$ cat src/rtl/sync_fifo_param.sv
// Single-clock DEPTH x WIDTH FIFO with occupancy count, almost-full/empty thresholds and sticky error flags.
// Define SYNC_FIFO_FWFT_EN for first-word-fall-through read data; the default build registers data_out on pop.
module sync_fifo_param #(
  parameter int WIDTH     = 8,
  parameter int DEPTH     = 16,
  parameter int AF_THRESH = 14,
  parameter int AE_THRESH = 2
) (
  input  logic                     clk,
  input  logic                     rst,
  input  logic                     push,
  input  logic [WIDTH-1:0]         data_in,
  input  logic                     pop,
  output logic [WIDTH-1:0]         data_out,
  output logic                     full,
  output logic                     empty,
  output logic                     almost_full,
  output logic                     almost_empty,
  output logic [$clog2(DEPTH):0]   count,
  input  logic                     err_clr,
  output logic                     overflow,
  output logic                     underflow
);

  localparam int AW = $clog2(DEPTH);
  localparam int CW = AW + 1;
  localparam logic [CW-1:0] DEPTH_C = CW'(DEPTH);
  localparam logic [CW-1:0] AF_C    = CW'(AF_THRESH);
  localparam logic [CW-1:0] AE_C    = CW'(AE_THRESH);

  logic [WIDTH-1:0] mem [DEPTH];
  logic [AW-1:0]    wr_ptr;
  logic [AW-1:0]    rd_ptr;
  logic [CW-1:0]    count_next;
  logic             pop_ok;
  logic             push_ok;

  // A push into a full FIFO is still accepted when a pop frees the head slot on the same edge.
  assign pop_ok  = pop && !empty;
  assign push_ok = push && (!full || pop_ok);

  always_comb begin
    // NOTE: default first so every path assigns count_next; otherwise a latch is inferred.
    count_next = count;
    case ({push_ok, pop_ok})
      2'b10:   count_next = count + 1'b1;
      2'b01:   count_next = count - 1'b1;
      default: count_next = count;
    endcase
  end

  // NOTE: state updates use non-blocking assignments so every register samples pre-edge values.
  always_ff @(posedge clk) begin
    if (rst) begin
      wr_ptr       <= '0;
      rd_ptr       <= '0;
      count        <= '0;
      empty        <= 1'b1;
      full         <= 1'b0;
      almost_empty <= 1'b1;
      almost_full  <= 1'b0;
      overflow     <= 1'b0;
      underflow    <= 1'b0;
    end else begin
      if (push_ok) wr_ptr <= wr_ptr + 1'b1;
      if (pop_ok)  rd_ptr <= rd_ptr + 1'b1;
      count        <= count_next;
      // Flags come from the next count so they move on the same edge as count itself.
      empty        <= (count_next == '0);
      full         <= (count_next == DEPTH_C);
      almost_full  <= (count_next >= AF_C);
      almost_empty <= (count_next <= AE_C);
      if (push && !push_ok) overflow <= 1'b1;
      else if (err_clr)     overflow <= 1'b0;
      if (pop && !pop_ok)   underflow <= 1'b1;
      else if (err_clr)     underflow <= 1'b0;
    end
  end

  // NOTE: storage has no reset; entries past the pointers are simply treated as discarded.
  always_ff @(posedge clk) begin
    if (!rst && push_ok) mem[wr_ptr] <= data_in;
  end

`ifdef SYNC_FIFO_FWFT_EN
  assign data_out = empty ? '0 : mem[rd_ptr];
`else
  always_ff @(posedge clk) begin
    if (rst)         data_out <= '0;
    else if (pop_ok) data_out <= mem[rd_ptr];
  end
`endif

endmodule

$ cat config.mk
export PLATFORM = asap7
export DESIGN_NAME = sync_fifo_param
export DESIGN_NICKNAME = d
export VERILOG_FILES = /design/src/rtl/sync_fifo_param.sv
export SDC_FILE = /design/constraint.sdc
export NUM_CORES = 1
export LEC_CHECK = 0
export BUFFER_PORTS_ARGS = -buffer_cell BUFx2_ASAP7_75t_R
export CORE_AREA = 1.5 1.5 15.1 15.3
export CORNER = TC
export DETAILED_ROUTE_END_ITERATION = 10
export DIE_AREA = 0 0 16.6 16.8
export PLACE_DENSITY = 0.87
export SLEW_MARGIN = 25
export SYNTH_ARGS = -nofsm -noshare
export SYNTH_HDL_FRONTEND = slang
export SYNTH_SLANG_ARGS = --single-unit
export TNS_END_PERCENT = 50
$ cat constraint.sdc
# times in ps, capacitances in fF
create_clock -name clk -period 820 [get_ports clk]
set_input_delay 41 -clock clk [delete_from_list [all_inputs] [get_ports clk]]
set_output_delay 41 -clock clk [all_outputs]
set_load 5 [all_outputs]
==> results.cfg, run 1 <==
[run]
cap_violations = 0

[grt]
grt_max_degree = 69
grt_pass1_vias = 6095
grt_usage = 0.0834
grt-ovfl-total = 0
grt_pass1_wl_mm = 3.06

[place]
hpwl_mm = 1.27
place_inst = 879
gp_congestion = 0.553
placed_cell_area_um2 = 106
io_buffers = 31

[cts]
cts_root_buffer = BUFx4
cts_setup_buffers = 0
htree_levels = 4
cts.clk_slew.worst_paths_ps = 16
clk_latency_ps = 86
cts_tree = built
cts_num_sinks = 155
cts_buffer_depth = 2
numCtsBuffers = 17

[pwr]
internal_power_uw = 491
p_leak_uw = 0.106
power.density_nw_per_um2 = 5810
p_comb_frac = 0.177
power_uw = 659
p_switching_uw = 168
power_frac_seq = 0.440
vdd_drop_max_uv = 1990
swShare = 0.255
power_frac_clock = 0.383

[worst_hold_path]
hold_path.class = input port to flip-flop
holdPathStages = 3

[critical_path]
crit_path_start = rd_ptr[0]$_SDFFE_PP0P_
cpPeakStageDelay_ps = 110
crit_slowest_cell = DFFHQNx3
reg2reg_from = rd_ptr[0]$_SDFFE_PP0P_
path_class = flip-flop to flip-flop
r2r_slack_ps = 433
crit_arrival_ps = 463
ff2ff_path_depth = 6
critPathMaxFanout = 68
crit_chain = BUFx3, NAND2x1, OA211x2, OR3x1, AO221x1, OA211x2
startpoint_type = flip-flop
worstPathRequired_ps = 896
endpoint = data_out[7]$_SDFFE_PP0P_
reg2reg_to = data_out[7]$_SDFFE_PP0P_
end_kind = flip-flop
crit_path_frequent_cell = OA211x2

[synth]
ys_types = 34
yosys_warnings = 1
mappedNetlistArea_um2 = 108
ys_seq_area_frac = 0.418
ys_ff_latch = 155
netlist_instances = 812
syn_nets = 826
synth.avg_cell_area_um2 = 0.133

[final_layout]
syn2layout_area_growth_pct = 5.03
fillers = 829
stdcell_area_um2 = 113
final_common_cell = DFFHQNx1
final_cell_mix = DFFHQNx1 (154), NAND2x1 (109), AO21x1 (98)
insertedDiodeCount = 0
final_util = 0.620
fin_cells = 917
drive_gt1_frac = 0.295
nets = 818

[floorplan]
ios = 32
rows = 50
floorplan.initialDensity = 0.590
core_area_um2 = 183
die-height_um = 16.8
dieArea_um2 = 279
die_x_um = 16.6

[routing]
drc = 0
ant_nets = 0
drt_iter0_drc = 164
avgViaCountPerCell = 7.62
finalWirelength_mm = 1.92
wl_per_cell_um = 2.09
num_vias = 6992
first_pass_iters = 4

[sta]
hold_violations = 0
slew_viol_final = 0
grt_setup_unrepaired = false
worst_clock_skew_ps = 6.41
timing.final.crit_share = 0.472
finalSetupTns_ps = 0
min_period_ps = 387
setup_viol = 0
slew_headroom = 0.443
worst_pin_slew_ps = 178
fmax_mhz = 2580

[run_status]
outcome = finished, final reports clean
metal layers:
layer | part of all wire | wire length, um | global-route usage
M6 | 0 | 0 | 0
M3 | 0.47 | 912 | 0.162
M7 | 0 | 0 | 0
M2 | 0.40 | 772 | 0.204
M4 | 0.11 | 202 | 0.0212
M5 | 0.018 | 34 | 0.0180
flip-flops by register name (all words and copies together) (netlist names):
| signal | count |
|---|---|
| underflow | 1 |
| empty | 1 |
| mem | 128 |
| wr_ptr | 4 |
| overflow | 1 |
| almost_empty | 1 |
| count | 5 |
| data_out | 8 |
| full | 1 |
| almost_full | 1 |
| rd_ptr | 4 |
final cells by class:
| cell class | count | area, um2 | share of cell area |
|---|---|---|---|
| Multi-Input combinational cell | 529 | 52.7 | 0.465 |
| Sequential cell | 155 | 45.2 | 0.399 |
| Clock buffer | 26 | 6.07 | 0.0535 |
| Timing Repair Buffer | 38 | 2.93 | 0.0258 |
| Tap cell | 100 | 2.92 | 0.0257 |
| Inverter | 63 | 2.78 | 0.0245 |
| Clock inverter | 6 | 0.802 | 0.00707 |
Yosys cell counts:
| master | count | share of area |
|---|---|---|
| AND2x2 | 44 | 0.036 |
| AND3x1 | 15 | 0.012 |
| AND4x1 | 3 | 0.0028 |
| AND5x1 | 5 | 0.0054 |
| AND5x2 | 2 | 0.0054 |
| AO21x1 | 98 | 0.079 |
| AO21x2 | 1 | 0.00094 |
| AO221x1 | 8 | 0.011 |
| AO22x1 | 3 | 0.0036 |
| AO31x2 | 2 | 0.0043 |
| AO32x1 | 1 | 0.0011 |
| AOI211x1 | 1 | 0.0016 |
| AOI21x1 | 2 | 0.0022 |
| AOI221x1 | 16 | 0.030 |
| BUFx12f | 6 | 0.015 |
| BUFx2 | 21 | 0.014 |
| BUFx3 | 22 | 0.018 |
| BUFx4f | 2 | 0.0022 |
| BUFx6f | 14 | 0.019 |
| DFFHQNx1 | 155 | 0.42 |
| FAx1 | 1 | 0.0019 |
| INVx1 | 61 | 0.025 |
| INVx2 | 2 | 0.0011 |
| NAND2x1 | 109 | 0.088 |
| NOR2x1 | 69 | 0.056 |
| NOR2x2 | 1 | 0.0013 |
| OA211x2 | 42 | 0.045 |
| OA21x2 | 66 | 0.062 |
| OAI21x1 | 1 | 0.0011 |
| OR2x2 | 4 | 0.0032 |
| OR3x1 | 25 | 0.020 |
| OR4x1 | 3 | 0.0028 |
| OR5x1 | 1 | 0.0011 |
| XNOR2x2 | 6 | 0.0089 |
power by group through the flow:
stage	combinational [uW]	clock, uW	sequential [uW]
2_1_floorplan	110	0	292
3_3_place_gp	113	0	297
3_5_place_dp	114	0	297
4_1_cts	115	253	290
5_1_grt	121	260	291
6_report	116	252	290
stage by stage:
step / hold WS, ps / setup WS [ps]
after floorplan: 49.2 / 491
after global routing: 0.209 / 423
final: 2.04 / 433
after detailed placement: 65.0 / 434
after CTS: 0.634 / 426
after global placement: 64.5 / 433
cells by family after synthesis:
logic type | synth area share
AOI/OAI and AO/OA | 0.243
and+or+nand+nor | 0.234
adders and majority gates | 0.00189
buffers and inverters | 0.0934
DFF | 0.418
xor gates and xnor gates | 0.00891
how the worst min path moves through the flow:
stage | start | endpoint | slack (ps)
2_1_floorplan | data_in[7] | mem[10][7]$_DFFE_PP_ | 49
3_3_place_gp | mem[12][5]$_DFFE_PP_ | mem[12][5]$_DFFE_PP_ | 64
3_5_place_dp | mem[12][3]$_DFFE_PP_ | mem[12][3]$_DFFE_PP_ | 65
4_1_cts | rst | count[3]$_SDFF_PP0_ | 0.6
5_1_grt | rst | count[3]$_SDFF_PP0_ | 0.2
6_report | rst | count[3]$_SDFF_PP0_ | 2
timing repair:
action / CTS / global route
gates resized for setup: 0 / 0
endpoints found under the hold margin: 8 / 0
hold buffers: 4 / 0
worst max-delay path, delay by kind of cell (launching register included):
kind	cells	cell delay (ps)
flip-flops	1	110
AO/OA/AOI/OAI	3	107
buffers and inverters	1	96
AND/OR/NAND/NOR	2	50
(Power assumes the default switching activity.)
==> run 2: changes to the inputs <==
--- a/config.mk
+++ b/config.mk
@@ -5,6 +5,7 @@
 export SDC_FILE = /design/constraint.sdc
 export NUM_CORES = 1
 export LEC_CHECK = 0
+export ABC_AREA = 1
 export BUFFER_PORTS_ARGS = -buffer_cell BUFx2_ASAP7_75t_R
 export CORE_AREA = 1.5 1.5 15.1 15.3
 export CORNER = TC
==> constraint.sdc (replaced) <==
# times in ps, capacitances in fF
create_clock -name clk -period 400 [get_ports clk]
set_input_delay 20 -clock clk [delete_from_list [all_inputs] [get_ports clk]]
set_output_delay 20 -clock clk [all_outputs]
set_load 5 [all_outputs]
==> run 2 against run 1 <==
Sequential cell count is the same; clock power is 88% higher; register-to-register slack got worse by 390 ps; synthesized cell count grew 7.5%; critical path depth grew 1; largest cell class unchanged; worst hold slack improved by 0.32 ps.
==> results.cfg, run 2 <==
[synth]
ys_seq_area_frac = 0.414
yosysMostFrequentCell = DFFHQNx1
ys_types = 28
netlist_instances = 873
synth_top_area_frac = 0.414
syn_nets = 887
ys_ff_latch = 155
synth_flop_cell = DFFHQNx1
yosysTopAreaCell = DFFHQNx1
ys_top_cells_by_count = DFFHQNx1 (155), AO21x1 (123), OA21x2 (109)
async_flop_share = 0
mappedNetlistArea_um2 = 109
yosys_warnings = 1
synth.avg_cell_area_um2 = 0.125
synth_area_leaders = DFFHQNx1 (41%), OA21x2 (10%), AO21x1 (9.8%)

[cts]
numCtsBuffers = 17
cts_root_buffer = BUFx4
clk_latency_ps = 85
cts_setup_buffers = 0
cts_buffer_depth = 2
cts_tree = built
htree_levels = 4
cts.clk_slew.worst_paths_ps = 16
cts_num_sinks = 155

[routing]
finalWirelength_mm = 2.14
avgViaCountPerCell = 7.19
drc = 0
wl_per_cell_um = 2.10
first_pass_iters = 6
num_vias = 7327
ant_nets = 0
drt_iter0_drc = 203

[sta]
worst_clock_skew_ps = 5.10
timing.final.crit_share = 0.882
fmax_mhz = 2830
min_period_ps = 353
worst_pin_slew_ps = 179
finalSetupTns_ps = 0
slew_headroom = 0.441
grt_setup_unrepaired = false
slew_viol_final = 0
hold_violations = 0
setup_viol = 0
layout_setup_ws_ps = 47.2

[critical_path]
cp.buffers_inverters = 1
reg2reg_from = empty$_SDFF_PP1_
critPathMaxFanout = 16
crit_arrival_ps = 430
path_depth = 7
startpoint_type = flip-flop
end_kind = flip-flop
r2r_slack_ps = 47
ff2ff_path_depth = 7
critPathTopFamily = simple AND/OR/NAND/NOR gates
path_class = flip-flop to flip-flop
reg2reg_to = mem[8][3]$_DFFE_PP_
worstPathRequired_ps = 477
crit_chain = NAND2x2, AO21x1, INVx3, NAND2x2, OR3x1, NOR2x1, AO21x1
cpPeakStageDelay_ps = 75
crit_slowest_cell = OR3x1

[grt]
grt_usage = 0.0946
grt-ovfl-total = 0
grt_pass1_vias = 6551
grt_pass1_wl_mm = 3.37
grt_max_degree = 23

[floorplan]
ios = 32
core_area_um2 = 183
die-height_um = 16.8
dieArea_um2 = 279
floorplan.initialDensity = 0.597
rows = 50
die_x_um = 16.6

[final_layout]
nets = 920
insertedDiodeCount = 0
drive_gt1_frac = 0.280
final_common_cell = DFFHQNx1
seq_area_um2 = 45.2
multi_input_area_um2 = 53.2
regMostFlops = mem
final_cell_mix = DFFHQNx1 (155), AO21x1 (123), OA21x2 (109)
fillers = 865
reg_top3 = mem (128), data_out (8), count (5)
syn2layout_area_growth_pct = 7.79
largest_register_ffs = 128

[pwr]
power.density_nw_per_um2 = 12700
internal_power_uw = 1060
power_frac_clock = 0.316
power_frac_seq = 0.431
p_switching_uw = 433
p_leak_uw = 0.110
vdd_drop_max_uv = 5310
p_comb_frac = 0.253
swShare = 0.289

[place]
hpwl_mm = 1.42
io_buffers = 31
gp_congestion = 0.561
pre_cts_ws_ps = 59.5

[run_status]
outcome = finished, final reports clean

[worst_hold_path]
hold_end = mem[15][3]$_DFFE_PP_
worstHoldStart = data_in[3]
hold_path.class = input port to flip-flop
holdPathStages = 5

[run]
cap_violations = 0
==> run 2: final cells by class <==
class,instances,area share
Sequential cell,155,0.384
Clock buffer,26,0.0468
Tap cell,100,0.0248
Clock inverter,6,0.00396
Timing Repair Buffer,78,0.0503
Inverter,101,0.0385
Multi-Input combinational cell,553,0.452
==> run 2: repair_timing <==
item,in CTS,in global routing
endpoints found under the hold margin,94,0
gates resized for setup,0,0
hold buffers,31,0
endpoints found under the setup margin,0,0
==> run 2: metal layers <==
metal / share of wire / up-vias / wire length (um) / track usage
M3: 0.50 / 475 / 1070 / 0.193
M6: 0.00047 / 0 / 1 / 0
M5: 0.021 / 2 / 44 / 0.0214
M4: 0.12 / 50 / 266 / 0.0234
M7: 0 / - / 0 / 0
M1: - / 2887 / - / -
M2: 0.36 / 3913 / 765 / 0.220
==> run 2: logic make-up after synthesis <==
kind of cell	share of synthesized area
buffers and inverters	0.0991
AND/OR/NAND/NOR	0.210
flip-flops	0.414
AO/OA/AOI/OAI	0.271
XOR/XNOR	0.00440
adder cells (fa/ha/maj)	0.00187
==> run 2: power groups by stage <==
stage | Combinational (uW) | Sequential (uW) | Clock, uW
2_1_floorplan | 326 | 654 | 0
3_3_place_gp | 366 | 659 | 0
3_5_place_dp | 370 | 660 | 0
4_1_cts | 378 | 646 | 473
5_1_grt | 395 | 650 | 489
6_report | 379 | 646 | 473
==> run 2: how the worst max path moves through the flow <==
stage                                 from                endpoint
after floorplan           empty$_SDFF_PP1_  almost_full$_SDFF_PP0_
after global placement    empty$_SDFF_PP1_     mem[9][7]$_DFFE_PP_
after detailed placement  empty$_SDFF_PP1_    mem[10][0]$_DFFE_PP_
after CTS                 empty$_SDFF_PP1_     mem[8][2]$_DFFE_PP_
after global routing      empty$_SDFF_PP1_     mem[8][0]$_DFFE_PP_
final                     empty$_SDFF_PP1_     mem[8][3]$_DFFE_PP_
==> run 2: through the flow <==
step                power, uW  utilization  hold WS [ps]  cells  area, um2
floorplan                 980            -          24.5    873        109
global placement         1030        0.599          51.0    956        110
detailed placement       1030        0.599          51.4    956        110
CTS                      1500        0.644         0.331   1019        118
global route             1530        0.644         0.113   1019        118
finish                   1500        0.644          2.36   1019        118
==> run 2: worst min-delay path, delay by kind of cell <==
| kind | cells | cell delay, ps |
|---|---|---|
| compound gates | 1 | 9 |
| buf+inv | 3 | 56 |
| simple gates | 1 | 15 |
==> run 3: changes to the inputs <==
--- a/config.mk
+++ b/config.mk
@@ -7,11 +7,12 @@
 export LEC_CHECK = 0
 export ABC_AREA = 1
 export BUFFER_PORTS_ARGS = -buffer_cell BUFx2_ASAP7_75t_R
-export CORE_AREA = 1.5 1.5 15.1 15.3
+export CORE_AREA = 1.5 1.5 16.4 16.6
 export CORNER = TC
+export CTS_BUF_LIST = BUFx4_ASAP7_75t_R
 export DETAILED_ROUTE_END_ITERATION = 10
-export DIE_AREA = 0 0 16.6 16.8
-export PLACE_DENSITY = 0.87
+export DIE_AREA = 0 0 17.9 18.1
+export PLACE_DENSITY = 0.76
 export SLEW_MARGIN = 25
 export SYNTH_ARGS = -nofsm -noshare
 export SYNTH_HDL_FRONTEND = slang
==> run 3 against run 2 <==
Total power decreased by 15%; sequential share of layout area rose by 1.1 points; sequential cell count is the same; via count fell by 1.6%; setup slack gained 5.3 ps; worst hold slack better by 1.7 ps; routed wire length decreased by 2.1%; maximum frequency increased by 1.5%; largest power group unchanged.
==> results.cfg, run 3 (same netlist as run 2, synthesis figures left out) <==
[cts]
cts_num_sinks = 155
cts_buffer_depth = 2
cts.clk_slew.worst_paths_ps = 27
htree_levels = 4
cts_root_buffer = BUFx4
cts_setup_buffers = 0
numCtsBuffers = 17
clk_latency_ps = 77
cts_tree = built
holdBufCountCts = 17
post_cts_resized = 0

[floorplan]
die_x_um = 17.9
ios = 32
rows = 55
dieArea_um2 = 324
die-height_um = 18.1
floorplan.initialDensity = 0.495
core_area_um2 = 221

[final_layout]
insertedDiodeCount = 0
regMostFlops = mem
final_common_cell = DFFHQNx1
reg_top3 = mem (128), data_out (8), count (5)
final_cell_mix = DFFHQNx1 (155), AO21x1 (123), OA21x2 (109)
syn2layout_area_growth_pct = 4.88
largest_register_ffs = 128
fin_cells = 1023
drive_gt1_frac = 0.275
final_util = 0.520
nets = 914

[pwr]
power.density_nw_per_um2 = 11200
vdd_drop_max_uv = 3090
p_leak_uw = 0.104

[place]
hpwl_mm = 1.44
pre_cts_ws_ps = 59.2
place_inst = 968
gp_congestion = 0.574
io_buffers = 31

[sta]
slew_viol_final = 0
worst_clock_skew_ps = 5.47
worst_pin_slew_ps = 176
setup_viol = 0
hold_violations = 0
timing.final.crit_share = 0.869
grt_setup_unrepaired = false
fmax_mhz = 2880
slew_headroom = 0.451
min_period_ps = 348
finalSetupTns_ps = 0
layout_setup_ws_ps = 52.5

[critical_path]
worstPathRequired_ps = 471
end_kind = flip-flop
crit_arrival_ps = 419
crit_chain = NAND2x2, AO21x1, INVx3, NAND2x2, OR3x1, NOR2x1, AO21x1
cp.buffers_inverters = 1
startpoint_type = flip-flop
critPathMaxFanout = 16
critPathTopFamily = simple AND/OR/NAND/NOR gates
path_class = flip-flop to flip-flop
crit_slowest_cell = OR3x1
cpPeakStageDelay_ps = 74

[grt]
grt_pass1_wl_mm = 3.29
grt_pass1_vias = 6599
grt_usage = 0.0804
grt-ovfl-total = 0
grt_max_degree = 25

[routing]
wl_per_cell_um = 2.05
num_vias = 7212
m2Wirelength_um = 818
finalWirelength_mm = 2.10
drc = 0
wl_m3_mm = 1.06
ant_nets = 0
first_pass_iters = 3
avgViaCountPerCell = 7.05
dr_wl_m4_um = 188
drt_iter0_drc = 221

[worst_hold_path]
hold_path.class = input port to flip-flop

[run_status]
outcome = finished, final reports clean

[run]
cap_violations = 0
## run 3: cell count changes in the layout (fill, tap and decap cells not counted)
cell and delta:
INVx3 -3, INVx4 +5, BUFx24 -3, BUFx4 +18, INVx2 +5, BUFx3 +2, BUFx2 -11, BUFx10 -19
## run 3: routing by layer
metal | part of all wire | vias to the layer above | global-route usage
M1 | - | 2875 | -
M3 | 0.50 | 350 | 0.169
M4 | 0.090 | 40 | 0.0204
M6 | 0 | 0 | 0
M5 | 0.016 | 0 | 0.0175
M7 | 0 | - | 0
M2 | 0.39 | 3947 | 0.183
## run 3: metrics by stage
step                      power (uW)  instance area (um2)  hold slack [ps]
after floorplan                  980                  109             24.5
after global placement          1030                  110             51.5
after detailed placement        1030                  110             51.9
after CTS                       1280                  114            0.219
after global routing            1320                  115           0.0696
final                           1280                  115             4.05
## run 3: area by class of cell
class                   count  area (um2)
repair buffers             72        5.51
well taps                 110        3.21
flip-flops and latches    155        45.2
fillers                  1132         106
clock inverters            13       0.977
clock buffers              19        1.94
inverters                 101        4.53
multi-input cells         553        53.2
## run 3: worst min-delay path: stages
cell    delay, ps
BUFx2          15
BUFx2          33
AO21x1         29
## run 3: power by group
part	leakage [uW]	switching (uW)	total [uW]	internal, uW
Combinational	0.0663	199	374	175
Sequential	0.0346	51.2	641	589
Clock	0.00332	167	264	97.1
Total	0.104	417	1280	862
## run 3: path summary, 6_finish.rpt
check,slack (ps),depth (start not counted),to,from
setup / recovery,52,7,mem[11][3]$_DFFE_PP_,empty$_SDFF_PP1_
hold / removal,4,3,mem[3][6]$_DFFE_PP_,data_in[6]
setup reg to reg,52,7,mem[11][3]$_DFFE_PP_,empty$_SDFF_PP1_
hold reg to reg,52,1,mem[15][6]$_DFFE_PP_,mem[15][6]$_DFFE_PP_
